`src/rtl/gc_response_sequencer.sv`:
```
// gc_response_sequencer: collects GameCube controller bus command frames,
// validates them at the stop bit, builds the response image from live and
// calibrated inputs, waits out the bus turnaround, then starts the
// transmitter and holds the image until the transmitter reports done.
`timescale 1ns/1ps
module gc_response_sequencer #(
  parameter int TURNAROUND_CYCLES = 80,
  parameter int RX_TIMEOUT_CYCLES = 4000
) (
  input  logic        CLK,
  input  logic        RESET,
  input  logic [7:0]  rx_byte,
  input  logic        rx_valid,
  input  logic        rx_stop,
  input  logic [11:0] btn,
  input  logic [7:0]  joy_x,
  input  logic [7:0]  joy_y,
  input  logic [7:0]  cstick_x,
  input  logic [7:0]  cstick_y,
  input  logic [7:0]  analog_l,
  input  logic [7:0]  analog_r,
  input  logic        tx_done,
  output logic [79:0] tx_buffer,
  output logic [7:0]  tx_bit_total,
  output logic        tx_start,
  output logic        busy,
  output logic [1:0]  rumble
);

  // Timeout counter runs 0..RX_TIMEOUT_CYCLES-1; the frame is dropped on the last value.
  localparam int TO_W = (RX_TIMEOUT_CYCLES > 2) ? $clog2(RX_TIMEOUT_CYCLES) : 1;
  localparam logic [TO_W-1:0] TO_LAST = TO_W'(RX_TIMEOUT_CYCLES - 1);
  // tx_start is registered and EVAL costs one cycle, so TURN ends two counts early.
  localparam int TN_W = (TURNAROUND_CYCLES > 2) ? $clog2(TURNAROUND_CYCLES) : 1;
  localparam logic [TN_W-1:0] TURN_LAST = TN_W'((TURNAROUND_CYCLES > 2) ? (TURNAROUND_CYCLES - 2) : 0);

  typedef enum logic [2:0] {
    ST_IDLE = 3'd0,
    ST_RX   = 3'd1,
    ST_EVAL = 3'd2,
    ST_TURN = 3'd3,
    ST_SEND = 3'd4
  } state_t;

  state_t            state_r, state_next_s;
  logic [7:0]        byte0_r, byte1_r, byte2_r;
  logic [1:0]        count_r;
  logic              ovf_r;
  logic [TO_W-1:0]   timer_r;
  logic [TN_W-1:0]   turn_cnt_r;
  logic [7:0]        org_jx_r, org_jy_r, org_cx_r, org_cy_r, org_l_r, org_r_r;
  logic [79:0]       tx_buffer_r;
  logic [7:0]        tx_bit_total_r;
  logic              tx_start_r, busy_r;
  logic [1:0]        rumble_r;

  logic              cmd_ok_s, load_origin_s, load_rumble_s;
  logic [79:0]       resp_img_s;
  logic [7:0]        resp_bits_s;
  logic [7:0]        resp_b0_s, resp_b1_s;
  logic [47:0]       org_src_s;

  assign tx_buffer    = tx_buffer_r;
  assign tx_bit_total = tx_bit_total_r;
  assign tx_start     = tx_start_r;
  assign busy         = busy_r;
  assign rumble       = rumble_r;

  // Decode the captured frame and build the candidate response image.
  always_comb begin
    cmd_ok_s      = 1'b0;
    load_origin_s = 1'b0;
    load_rumble_s = 1'b0;
    resp_img_s    = 80'h0;
    resp_bits_s   = 8'd0;
    resp_b0_s     = {3'b000, btn[11:7]};
    resp_b1_s     = {1'b1, btn[6:0]};
    // Recalibrate answers with the values being latched, not the old origin.
    org_src_s     = (byte0_r == 8'h42)
                  ? {joy_x, joy_y, cstick_x, cstick_y, analog_l, analog_r}
                  : {org_jx_r, org_jy_r, org_cx_r, org_cy_r, org_l_r, org_r_r};
    case (byte0_r)
      8'h00, 8'hFF: begin
        cmd_ok_s    = (count_r == 2'd1) && !ovf_r;
        resp_img_s  = {24'h090003, 56'h0};
        resp_bits_s = 8'd24;
      end
      8'h40: begin
        cmd_ok_s      = (count_r == 2'd3) && !ovf_r;
        load_rumble_s = (count_r == 2'd3) && !ovf_r;
        resp_img_s    = {resp_b0_s, resp_b1_s, joy_x, joy_y, cstick_x, cstick_y,
                         analog_l, analog_r, 16'h0};
        resp_bits_s   = 8'd64;
      end
      8'h41: begin
        cmd_ok_s    = (count_r == 2'd1) && !ovf_r;
        resp_img_s  = {resp_b0_s, resp_b1_s, org_src_s, 16'h0};
        resp_bits_s = 8'd80;
      end
      8'h42: begin
        cmd_ok_s      = (count_r == 2'd3) && !ovf_r;
        load_origin_s = (count_r == 2'd3) && !ovf_r;
        resp_img_s    = {resp_b0_s, resp_b1_s, org_src_s, 16'h0};
        resp_bits_s   = 8'd80;
      end
      default: begin
        cmd_ok_s = 1'b0;
      end
    endcase
  end

  // Next-state logic for the receive/evaluate/turnaround/send sequence.
  always_comb begin
    state_next_s = state_r;
    case (state_r)
      ST_IDLE: begin
        if (rx_valid) state_next_s = ST_RX;
        else          state_next_s = ST_IDLE;
      end
      ST_RX: begin
        if (rx_stop)                 state_next_s = ST_EVAL;
        else if (rx_valid)           state_next_s = ST_RX;
        else if (timer_r == TO_LAST) state_next_s = ST_IDLE;
        else                         state_next_s = ST_RX;
      end
      ST_EVAL: begin
        if (cmd_ok_s) state_next_s = ST_TURN;
        else          state_next_s = ST_IDLE;
      end
      ST_TURN: begin
        if (turn_cnt_r == TURN_LAST) state_next_s = ST_SEND;
        else                         state_next_s = ST_TURN;
      end
      ST_SEND: begin
        if (tx_done) state_next_s = ST_IDLE;
        else         state_next_s = ST_SEND;
      end
      default: state_next_s = ST_IDLE;
    endcase
  end

  // State register.
  always_ff @(posedge CLK or negedge RESET) begin
    if (!RESET) state_r <= ST_IDLE;
    else        state_r <= state_next_s;
  end

  // Capture up to three command bytes; any further byte marks the frame as overflowed.
  always_ff @(posedge CLK or negedge RESET) begin
    if (!RESET) begin
      byte0_r <= 8'h00;
      byte1_r <= 8'h00;
      byte2_r <= 8'h00;
      count_r <= 2'd0;
      ovf_r   <= 1'b0;
    end else if ((state_r == ST_IDLE) && rx_valid) begin
      byte0_r <= rx_byte;
      count_r <= 2'd1;
      ovf_r   <= 1'b0;
    end else if ((state_r == ST_RX) && rx_valid) begin
      case (count_r)
        2'd1: begin
          byte1_r <= rx_byte;
          count_r <= 2'd2;
        end
        2'd2: begin
          byte2_r <= rx_byte;
          count_r <= 2'd3;
        end
        default: ovf_r <= 1'b1;
      endcase
    end
  end

  // Saturating receive-silence and turnaround counters.
  always_ff @(posedge CLK or negedge RESET) begin
    if (!RESET) begin
      timer_r    <= '0;
      turn_cnt_r <= '0;
    end else begin
      if ((state_r != ST_RX) || rx_valid || rx_stop) timer_r <= '0;
      else if (timer_r != TO_LAST)                   timer_r <= timer_r + TO_W'(1);
      if (state_r != ST_TURN)           turn_cnt_r <= '0;
      else if (turn_cnt_r != TURN_LAST) turn_cnt_r <= turn_cnt_r + TN_W'(1);
    end
  end

  // Origin (calibration) registers, reloaded by a valid recalibrate command.
  always_ff @(posedge CLK or negedge RESET) begin
    if (!RESET) begin
      org_jx_r <= 8'h80;
      org_jy_r <= 8'h80;
      org_cx_r <= 8'h80;
      org_cy_r <= 8'h80;
      org_l_r  <= 8'h00;
      org_r_r  <= 8'h00;
    end else if ((state_r == ST_EVAL) && load_origin_s) begin
      org_jx_r <= joy_x;
      org_jy_r <= joy_y;
      org_cx_r <= cstick_x;
      org_cy_r <= cstick_y;
      org_l_r  <= analog_l;
      org_r_r  <= analog_r;
    end
  end

  // Registered outputs: response image, start pulse, busy flag and rumble mode.
  always_ff @(posedge CLK or negedge RESET) begin
    if (!RESET) begin
      tx_buffer_r    <= 80'h0;
      tx_bit_total_r <= 8'd0;
      tx_start_r     <= 1'b0;
      busy_r         <= 1'b0;
      rumble_r       <= 2'b00;
    end else begin
      tx_start_r <= (state_r == ST_TURN) && (turn_cnt_r == TURN_LAST);
      busy_r     <= (state_next_s == ST_EVAL) || (state_next_s == ST_TURN) ||
                    (state_next_s == ST_SEND);
      if ((state_r == ST_EVAL) && cmd_ok_s) begin
        tx_buffer_r    <= resp_img_s;
        tx_bit_total_r <= resp_bits_s;
      end
      if ((state_r == ST_EVAL) && load_rumble_s) rumble_r <= byte2_r[1:0];
    end
  end

endmodule

```
`config.mk`:
```
export PLATFORM = asap7
export DESIGN_NAME = gc_response_sequencer
export DESIGN_NICKNAME = d
export VERILOG_FILES = /design/src/rtl/gc_response_sequencer.sv
export SDC_FILE = /design/constraint.sdc
export NUM_CORES = 1
export LEC_CHECK = 0
export BUFFER_PORTS_ARGS = -buffer_cell BUFx2_ASAP7_75t_R
export CORE_MARGIN = 2
export CORE_UTILIZATION = 41
export CORNER = TC
export DETAILED_ROUTE_END_ITERATION = 10
export GPL_ROUTABILITY_DRIVEN = 0
export GPL_TIMING_DRIVEN = 0
export PLACE_DENSITY = 0.66
export SYNTH_ARGS = -nofsm -noshare
export SYNTH_HDL_FRONTEND = slang
export SYNTH_SLANG_ARGS = --single-unit
```
`constraint.sdc`:
```
# times in ps, capacitances in fF
create_clock -name CLK -period 290 [get_ports CLK]
set_input_delay 0 -clock CLK [delete_from_list [all_inputs] [get_ports CLK]]
set_output_delay 0 -clock CLK [all_outputs]
set_load 0.5 [all_outputs]
```
## Word-level counts from Yosys, hierarchy flattened

Cells that the tools add are included.
W data, S select, Z words.

- Input bits: 73
- Output and inout bits: 92
- Register bits: 175
- Word-level logic and storage cells: 93

- Equality and inequality tests: 21
- Bitwise gates (word level): 1
- Multiplexer cells: 24
- Add/sub/neg operators: 2
- Reduce and logical (&&, ||, !) cells: 27

Operators by type and width:

| kind | number |
|---|---|
| $pmux W77 S3 | 1 |
| $mux W48 | 1 |
| $eq A8 B7 Y1 const B | 3 |
| $mux W12 | 2 |
| $pmux W7 S3 | 1 |
| $pmux W3 S5 | 1 |
| $mux W7 | 2 |
| $add A12 B1 Y12 const B | 1 |
| $eq A12 B12 Y1 const B | 1 |
| $eq A3 B2 Y1 const B | 4 |
| $ne A12 B12 Y1 const B | 1 |
| $eq A8 B8 Y1 const B | 1 |
| $logic_and A1 B1 Y1 | 8 |
| $logic_not A8 Y1 | 1 |
| $mux W1 | 8 |
| $mux W2 | 4 |
| $reduce_or A2 Y1 | 4 |
| $add A7 B1 Y7 const B | 1 |
| $eq A7 B7 Y1 const B | 1 |
| $ne A7 B7 Y1 const B | 1 |
| $eq A3 B3 Y1 const B | 2 |
| $mux W3 | 2 |
| $reduce_bool A2 Y1 | 3 |
| $eq A2 B2 Y1 const B | 2 |
| other kinds (15) | 19 |

## Longest topological paths before layout

Gate-level depths: netlist (run 1).

- Depth after elaboration: 8
- Mapped depth: 8
- Depth with buffers taken out: 5

## Worst setup path before layout (run 1)

Ideal clock, no wire load.

- Path type: reg2reg
- Start: reg timer_r[3]
- End: reg timer_r[11]
- Data arrival time: 277.5 ps
- Stages on the path, launching flop included: 6
- Period minus slack after synthesis: 296.1 ps
- Required time: 271.5 ps
- Library setup time: 18.5 ps
- Slack: -6.1 ps
- Cells stage by stage: DFFASRHQNx1 OR5x1 OR5x1 OR3x1 XOR2x2 AND2x4

- Word-level cells in the longest chain between the ends: 3

Ends and longest elaborated chain:

| item | line | RTL |
|---|---|---|
| start, declared | 49 | `logic [TO_W-1:0] timer_r;` |
| start signal, assigned | 182 | `else if (timer_r != TO_LAST) timer_r <= timer_r + TO_W'(1);` |
| $add A12 B1 Y12 | 182 |  |
| $mux W12 | 182 |  |
| $mux W12 | 181 | `if ((state_r != ST_RX) \|\| rx_valid \|\| rx_stop) timer_r <= '0;` |

Several ways; a longest one is shown, not always the timed one. The select of a mux whose other input is x is not followed.
A chain may end at the register's enable or synchronous reset.

## Final worst setup path (run 1)

- Start: reg byte0_r[4]
- End: reg tx_buffer_r[69] (netlist: tx_buffer[69])

- Word-level cells in the longest chain between the ends: 4

Ends and longest elaborated chain:

| item | line | RTL |
|---|---|---|
| start, declared | 46 | `logic [7:0] byte0_r, byte1_r, byte2_r;` |
| start signal, assigned | 157 | `byte0_r <= rx_byte;` |
| $eq A8 B7 Y1 (tied with other cells) | 82 | `case (byte0_r)` |
| $reduce_or A3 Y1 (no source line) / $reduce_or A2 Y1 (equally long branches) | - |  |
| $pmux W1 S2 | 82 |  |
| $logic_and A1 B1 Y1 | 219 | `if ((state_r == ST_EVAL) && cmd_ok_s) begin` |
| end signal, assigned | 220 | `tx_buffer_r <= resp_img_s;` |
| end, declared | 52 | `logic [79:0] tx_buffer_r;` |

Several ways; a longest one is shown, not always the timed one.

==> results of run 1 <==
## per-layer routing
metal,routed length [um],vias up,track usage
M6,0,2,0
M7,3,-,0.000137
M1,-,3645,-
M4,288,134,0.0224
M2,991,5145,0.173
M5,126,2,0.0236
M3,1570,643,0.183
## state kept, by name, summed over array words and instances (netlist names)
register      count
state_r           3
tx_bit_total      2
busy              1
timer_r          12
org_cx_r          8
org_cy_r          8
org_l_r           8
tx_buffer        61
turn_cnt_r        7
byte2_r           2
rumble            2
byte0_r           8
org_r_r           8
org_jx_r          8
org_jy_r          8
tx_start          1
ovf_r             1
count_r           2
## where the power goes
| group | switching [mW] | total, mW | internal [mW] | leakage [nW] |
|---|---|---|---|---|
| combinational | 0.489 | 1.18 | 0.695 | 121 |
| clock | 0.248 | 0.575 | 0.327 | 7.44 |
| sequential | 0.0989 | 0.834 | 0.735 | 23.3 |
## through the flow
| step | instance area [sq um] | setup slack [ps] | util | power, mW |
|---|---|---|---|---|
| after CTS | 162 | -17.1 | 0.628 | 2.55 |
| final | 170 | -22.9 | 0.660 | 2.59 |
| after floorplan | 116 | 3.36 | - | 1.48 |
| after global placement | 130 | -102 | 0.504 | 1.72 |
| after detailed placement | 131 | -40.6 | 0.507 | 1.74 |
| after global routing | 170 | -30.5 | 0.660 | 2.69 |
## critical path: cells and delay by family, from the launching register on
family,cells,cell delay (ps)
compound gates,1,19
buf+inv,3,58
flops,1,69
simple gates,4,143
## cell type report
cell class,count,share of cell area
flip-flops and latches,150,0.334
tie cells,174,0.0447
multi-input cells,397,0.247
clock inverters,9,0.00445
inverters,130,0.0336
clock buffers,23,0.0260
plain buffers,68,0.0503
well taps,118,0.0202
repair buffers,499,0.240
## layout by cell type (no fill, tap or decap), drive strengths merged
| cell type | netlist | layout |
|---|---|---|
| TIEHI | 1 | 150 |
| NOR2 | 17 | 17 |
| TIELO | 1 | 24 |
| NAND2 | 64 | 65 |
| AOI22 | 6 | 6 |
| OA211 | 1 | 1 |
| INV | 130 | 139 |
| XNOR2 | 1 | 1 |
| AO32 | 1 | 1 |
| XOR2 | 6 | 6 |
| OAI21 | 4 | 4 |
| DFFASRHQN | 150 | 150 |
| OR3 | 8 | 8 |
| AO22 | 47 | 47 |
| BUF | 70 | 590 |
| AND5 | 1 | 1 |
| AOI21 | 1 | 1 |
| OR5 | 4 | 4 |
| AND2 | 12 | 12 |
| AO21 | 70 | 70 |
| NAND3 | 1 | 1 |
| OA21 | 101 | 101 |
| OR4 | 11 | 11 |
| OAI22 | 1 | 1 |
| OR2 | 5 | 5 |
| AND4 | 18 | 18 |
| AND3 | 16 | 16 |
## how the worst max path moves through the flow
stage,end,depth (start not counted)
after CTS,tx_buffer[45],8
after global placement,org_cy_r[7],1
after floorplan,org_l_r[0],7
after global routing,tx_buffer[69],8
final,tx_buffer[69],8
after detailed placement,tx_buffer[75],6
## cell families (layout without fill, tap and decap cells)
group,count (synthesis),in the layout,synth area share
flops,150,150,0.523
xor+xnor,7,7,0.0103
buf+inv,200,729,0.108
other cells,2,174,0.000804
compound gates,232,232,0.225
simple gates,157,158,0.133
## repair_timing
action / 4_1_cts / 5_1_grt
cloned: 9 / 6
pin swaps: 22 / 18
hold endpoints to repair: 196 / 32
setup endpoints to repair: 117 / 118
setup buffers: 32 / 18
hold buffers: 252 / 42
gates resized for setup: 81 / 57
==> metrics.md, run 1 <==
| Metric | Value |
|---|---|
| Result of the run | `complete, but fails checks` |
| Violations in the final reports | `setup timing` |
| Number of storage elements in the synthesis netlist | `150` |
| Via density per instance | `6.10` |
| Clock insertion delay at the later pin of the skew report | `approximately 86 ps` |
| Total Wirelength | `2.98 mm` |
| Clock root buffer | `BUFx4_ASAP7_75t_R` |
| Fraction of registers with async set or reset after synthesis | `1.00` |
| Number of H-tree branching levels | `4` |
| Transition at the pin with the smallest max-transition slack | `about 210 ps` |
| Largest area contributor in the netlist | `DFFASRHQNx1_ASAP7_75t_R` |
| Top cell type's share of synthesized area | `0.523` |
| Number of buffers added on ports | `140` |
| Maximum clock insertion buffer count | `2` |
| Worst endpoint data arrival time | `378 ps` |
| Category of the most critical setup path | `reg -> reg` |
| Total area of sequential cells | `56.9 sq um` |
| Worst reg2reg setup slack | `-23 ps` |
| Area of combinational cells with multiple inputs | `42.1 sq um` |
| Count of unresolved DRC violations after routing | `0` |
| Portion of the post-synthesis area used by sequential elements | `0.523` |
| Worst Hold Endpoint | `byte0_r[2]` |
| Peak Freq | `3200 MHz` |
| Critical hold path startpoint | `rx_byte[2]` |
| Total number of clock tree sinks | `150` |
| Final Hold Violating Endpoints | `0` |
| Total congestion overflow after global routing | `0` |
| Post-synth top cells | `DFFASRHQNx1_ASAP7_75t_R (150), INVx1_ASAP7_75t_R (129), OA21x2_ASAP7_75t_R (101), AO21x1_ASAP7_75t_R (69), NAND2x1_ASAP7_75t_R (63)` |
| Post-detailed-route count of antenna-violating nets | `0` |
| Min Tclk post-route | `313 ps` |
| Worst hold slack | `between 3 and 4 ps` |
| Worst stage delay on the critical path | `about 69 ps` |
| DR vias | `between 9000 and 10000` |
| Hold/Removal Path Class | `in -> reg` |
| Worst R2R End | `tx_buffer[69]` |
| DR WL/cell | `about 1.9 um` |
| Die Ht | `20.3 um` |
| Die span in x | `between 20 and 25 um` |
| Global-route wire length before repair | `4.45 mm` |
| Proportion of layout cells with a drive suffix above 1 | `0.526` |
| Overall routing resource usage | `0.0831` |
| Standard cell with the maximum stage delay on the critical path | `DFFASRHQNx1_ASAP7_75t_R` |
| R2R cell count | `8` |
| Required time at the endpoint of the critical path | `355 ps` |
| CP startpoint | `byte0_r[4]` |
| P_leak | `152 nW` |
| Count of different cell masters after synthesis | `37` |
| Post-route non-filler standard cell count | `1568` |
| Synth Warn # | `1` |
| HPWL after detailed placement | `about 1.9 mm` |
| Detailed router's first-iteration violation count | `170` |
| Tightest slew margin relative to the limit | `0.331` |
| Series of cell instances along the critical path | `AND4x2 -> AND4x1 -> OR4x2 -> BUFx6f -> BUFx12f -> BUFx12f -> AND4x1 -> AO21x1` |
| Count of boundary I/O pins | `between 150 and 200` |
| Fin crit share | `1.08` |
| Effective utilization at floorplan | `0.422` |
| Depth of the worst hold-timing path | `6` |
| Number of buffers created by CTS | `17` |
| Setup clock skew after layout | `6.27 ps` |
| Iteration count of the initial detailed-routing pass | `4` |
| Area growth syn-to-layout | `56.6%` |
| Max FO, Critical Path | `7` |
| Final Slew Violations | `0` |
| Final nets | `1510` |
| Power per cell area | `15200 nW/um^2` |
| Gate count after technology mapping | `748` |
| Launch instance of the worst register-to-register path | `byte0_r[4]` |
| Antenna cells | `0` |
| Pin count of the biggest net entering global routing | `between 50 and 60` |
| Peak supply drop | `0.00642 V` |
| Launching element type of the critical path | `flop` |
| # setup viols final | `107` |
| Top area cells in the synthesized netlist | `DFFASRHQNx1_ASAP7_75t_R (52%), OA21x2_ASAP7_75t_R (9.5%), AO22x1_ASAP7_75t_R (5.7%), AO21x1_ASAP7_75t_R (5.5%), INVx1_ASAP7_75t_R (5.2%)` |
| Mapped cell area | `109 sq um` |
| DIE AREA | `412 sq um` |
| Final-layout setup total negative slack | `-1409 ps` |
| Maxcap violations | `0` |
| Top_reg_cell synth | `DFFASRHQNx1_ASAP7_75t_R` |
| Post-placement cell count | `1180` |
| Core area | `258 sq um` |
| Filler instances | `1267` |
| RSZ-0062 raised after global routing | `yes` |
| Syn Area/Cell | `0.145 sq um` |
| Std cell rows | `59` |
| Worst setup margin | `-22.9 ps` |
| CTS clock-pin slew for the worst setup and hold paths | `around 18 ps` |
| Critical Path End Type | `flop` |
| Vias in the first global route | `8692` |
| Leading cell type by number of instances after synthesis | `DFFASRHQNx1_ASAP7_75t_R` |
| Clock tree from TritonCTS | `done` |
No activity file was read; power rests on OpenSTA's default activity.
==> inputs of run 2 (changes only) <==
--- a/config.mk
+++ b/config.mk
@@ -6,13 +6,13 @@
 export NUM_CORES = 1
 export LEC_CHECK = 0
 export BUFFER_PORTS_ARGS = -buffer_cell BUFx2_ASAP7_75t_R
-export CORE_MARGIN = 2
 export CORE_UTILIZATION = 41
 export CORNER = TC
 export DETAILED_ROUTE_END_ITERATION = 10
 export GPL_ROUTABILITY_DRIVEN = 0
 export GPL_TIMING_DRIVEN = 0
 export PLACE_DENSITY = 0.66
+export SETUP_SLACK_MARGIN = 30.0
 export SYNTH_ARGS = -nofsm -noshare
 export SYNTH_HDL_FRONTEND = slang
 export SYNTH_SLANG_ARGS = --single-unit
==> run 2 against run 1 <==
Net effect: the flow still finishes with violations (setup timing); core utilization is 2.4 points lower; power is 4.2% lower; clock skew is 0.21 ps higher; worst setup slack better by 5.8 ps; non-clock buffer count is 17 lower; combinational power is 8% lower; first-iteration DRC count is 22% higher; sequential share of layout area is 0.57 points higher; clock power is 2% lower; routed wire length is 7.1% lower; critical path type unchanged; critical endpoint is now org_jx_r[3]; largest cell class unchanged; largest power group unchanged.
==> metrics.md, run 2 (same netlist as run 1, synthesis figures left out) <==
| Metric | Value |
|---|---|
| Maximum clock insertion buffer count | `2 (unchanged)` |
| Critical hold path startpoint | `btn[1]` |
| Total Wirelength | `2.77 mm (-7.1%)` |
| Post-detailed-route count of antenna-violating nets | `0 (unchanged)` |
| Category of the most critical setup path | `reg -> reg` |
| Overall routing resource usage | `0.0957 (+0.0125)` |
| Maxcap violations | `0 (unchanged)` |
| Worst endpoint data arrival time | `371 ps (-7 ps)` |
| Count of boundary I/O pins | `165 (unchanged)` |
| Antenna cells | `0 (unchanged)` |
| Filler instances | `1318 (+4.0%)` |
| Cell Area, Placed | `135 sq um (+3.3%)` |
| Most common library cell in the layout ignoring fill and taps | `BUFx2_ASAP7_75t_R` |
| Worst R2R End | `org_jx_r[3]` |
| Vias in the first global route | `8600 (-1.1%)` |
| Core area | `263 sq um (+2.0%)` |
| Final Slew Violations | `0 (unchanged)` |
| Proportion of layout cells with a drive suffix above 1 | `0.521 (-0.00526)` |
| Effective utilization at floorplan | `0.413 (-0.00840)` |
| RSZ-0062 raised after global routing | `yes` |
| Commonest non-fill, non-tap cells in the layout | `BUFx2_ASAP7_75t_R (473), DFFASRHQNx1_ASAP7_75t_R (150), TIEHIx1_ASAP7_75t_R (150), INVx1_ASAP7_75t_R (128), OA21x2_ASAP7_75t_R (101)` |
| Transition at the pin with the smallest max-transition slack | `119 ps (-95.5 ps)` |
| HPWL after detailed placement | `1.77 mm (-7.5%)` |
| Worst setup timing slack at the placement stage | `-25.3 ps (+15.3 ps)` |
| Fin crit share | `1.06 (-0.0202)` |
| Area growth syn-to-layout | `54.0%` |
| P_leak | `144 nW (-4.9%)` |
| Total number of clock tree sinks | `150 (unchanged)` |
| Peak Freq | `3260 MHz (+1.9%)` |
| Result of the run | `complete, but fails checks` |
| Min Tclk post-route | `307 ps (-5.85 ps)` |
| Tightest slew margin relative to the limit | `0.629 (+0.298)` |
| Final Hold Violating Endpoints | `0 (unchanged)` |
| Number of H-tree branching levels | `4 (unchanged)` |
| DR WL/cell | `1.78 um (-6.2%)` |
| Post-route non-filler standard cell count | `1552 (-1.0%)` |
| Die Ht | `18.3 um (-9.9%)` |
| Critical Path End Type | `flop` |
| Clock insertion delay at the later pin of the skew report | `85 ps (about the same)` |
| Iteration count of the initial detailed-routing pass | `4 (unchanged)` |
| Std cell rows | `60 (+1.7%)` |
| Number of buffers added on ports | `140 (unchanged)` |
| Clock root buffer | `BUFx4_ASAP7_75t_R` |
| Via density per instance | `6.05 (-0.85%)` |
| Count of unresolved DRC violations after routing | `0 (unchanged)` |
| Detailed router's first-iteration violation count | `208 (+22%)` |
| Post-route standard cell area excluding fillers | `168 sq um (-1.7%)` |
| Final nets | `1492 (-1.2%)` |
| Worst Hold Endpoint | `tx_buffer[65]` |
| Pin count of the biggest net entering global routing | `57 (-1.7%)` |
| Required time at the endpoint of the critical path | `354 ps (about the same)` |
| DR vias | `9393 (-1.9%)` |
| Launch instance of the worst register-to-register path | `state_r[1]` |
| Peak supply drop | `0.00759 V (+18%)` |
| Max FO, Critical Path | `10 (+3)` |
| Worst reg2reg setup slack | `-17 ps (+6 ps)` |
| Depth of the worst hold-timing path | `6 (unchanged)` |
| Total congestion overflow after global routing | `0 (unchanged)` |
| # setup viols final | `110 (+2.8%)` |
| Worst setup margin | `-17.0 ps (+5.85 ps)` |
| Violations in the final reports | `setup timing` |
| Setup clock skew after layout | `6.47 ps (+0.210 ps)` |
| Clock tree from TritonCTS | `done` |
| Launching element type of the critical path | `flop` |
| Flip-flop count of the largest register after layout | `61 (unchanged)` |
| Number of buffers created by CTS | `17 (unchanged)` |
| Worst hold slack | `2.66 ps (-0.443 ps)` |
| DIE AREA | `334 sq um (-19%)` |
| Hold/Removal Path Class | `in -> reg` |
| CTS clock-pin slew for the worst setup and hold paths | `17 ps (about the same)` |
| Post-placement cell count | `1183 (+0.25%)` |
| Die span in x | `18.3 um (-9.9%)` |
| Power per cell area | `14800 nW/um^2 (-2.6%)` |
| Overall power consumption | `2.48 mW (-4.2%)` |
| Global-route wire length before repair | `4.22 mm (-5.3%)` |
| R2R cell count | `7 (-1)` |
==> run 2: per-layer routing <==
metal,GRT usage,wire length (um)
M6,0,0
M2,0.218,995
M7,0,0
M3,0.199,1430
M5,0.0260,96
M4,0.0251,243
==> run 2: worst max path at each step <==
| stage | endpoint | slack, ps | startpoint |
|---|---|---|---|
| after global routing | tx_buffer[23] | -24 | byte0_r[5] |
| after CTS | org_jx_r[5] | -17 | state_r[1] |
| final | org_jx_r[3] | -17 | state_r[1] |
| after detailed placement | tx_buffer[53] | -25 | byte0_r[2] |
| after global placement | org_jx_r[7] | -107 | RESET |
| after floorplan | timer_r[11] | 5 | timer_r[1] |
==> run 2: repair_timing <==
| action | 4_1_cts | 5_1_grt |
|---|---|---|
| setup buffers | 21 | 17 |
| hold buffers | 249 | 43 |
| pin swaps | 13 | 19 |
| cloned | 3 | 4 |
| gates resized for setup | 13 | 17 |
| setup endpoints to repair | 122 | 124 |
| hold endpoints to repair | 239 | 31 |
==> run 2: critical path, stage by stage (launching register included) <==
cell	delay, ps
DFFASRHQNx1_ASAP7_75t_R	71
BUFx3_ASAP7_75t_R	27
OR4x1_ASAP7_75t_R	38
OR5x1_ASAP7_75t_R	46
BUFx6f_ASAP7_75t_R	31
BUFx12f_ASAP7_75t_R	27
NAND2x1_ASAP7_75t_R	14
OA21x2_ASAP7_75t_R	24
==> run 2: cell type report <==
class,count,area [sq um],share of cell area
multi-input combinational,396,42.0,0.251
sequential,150,56.9,0.339
clock inverter,12,1.53,0.00914
buffer,70,8.79,0.0525
inverter,130,5.72,0.0341
tie,174,7.61,0.0454
tap,120,3.50,0.0209
timing repair buffer,480,37.6,0.224
clock buffer,20,3.92,0.0234
==> run 2: report_power, final <==
group	internal, mW	switching, mW
combinational	0.627	0.461
clock	0.300	0.261
sequential	0.735	0.101
==> run 2: through the flow <==
step	util	setup TNS [ps]
detailed placement	0.513	-1181
floorplan	-	0
global placement	0.509	-1637
CTS	0.614	-1593
finish	0.636	-1374
global route	0.636	-2181
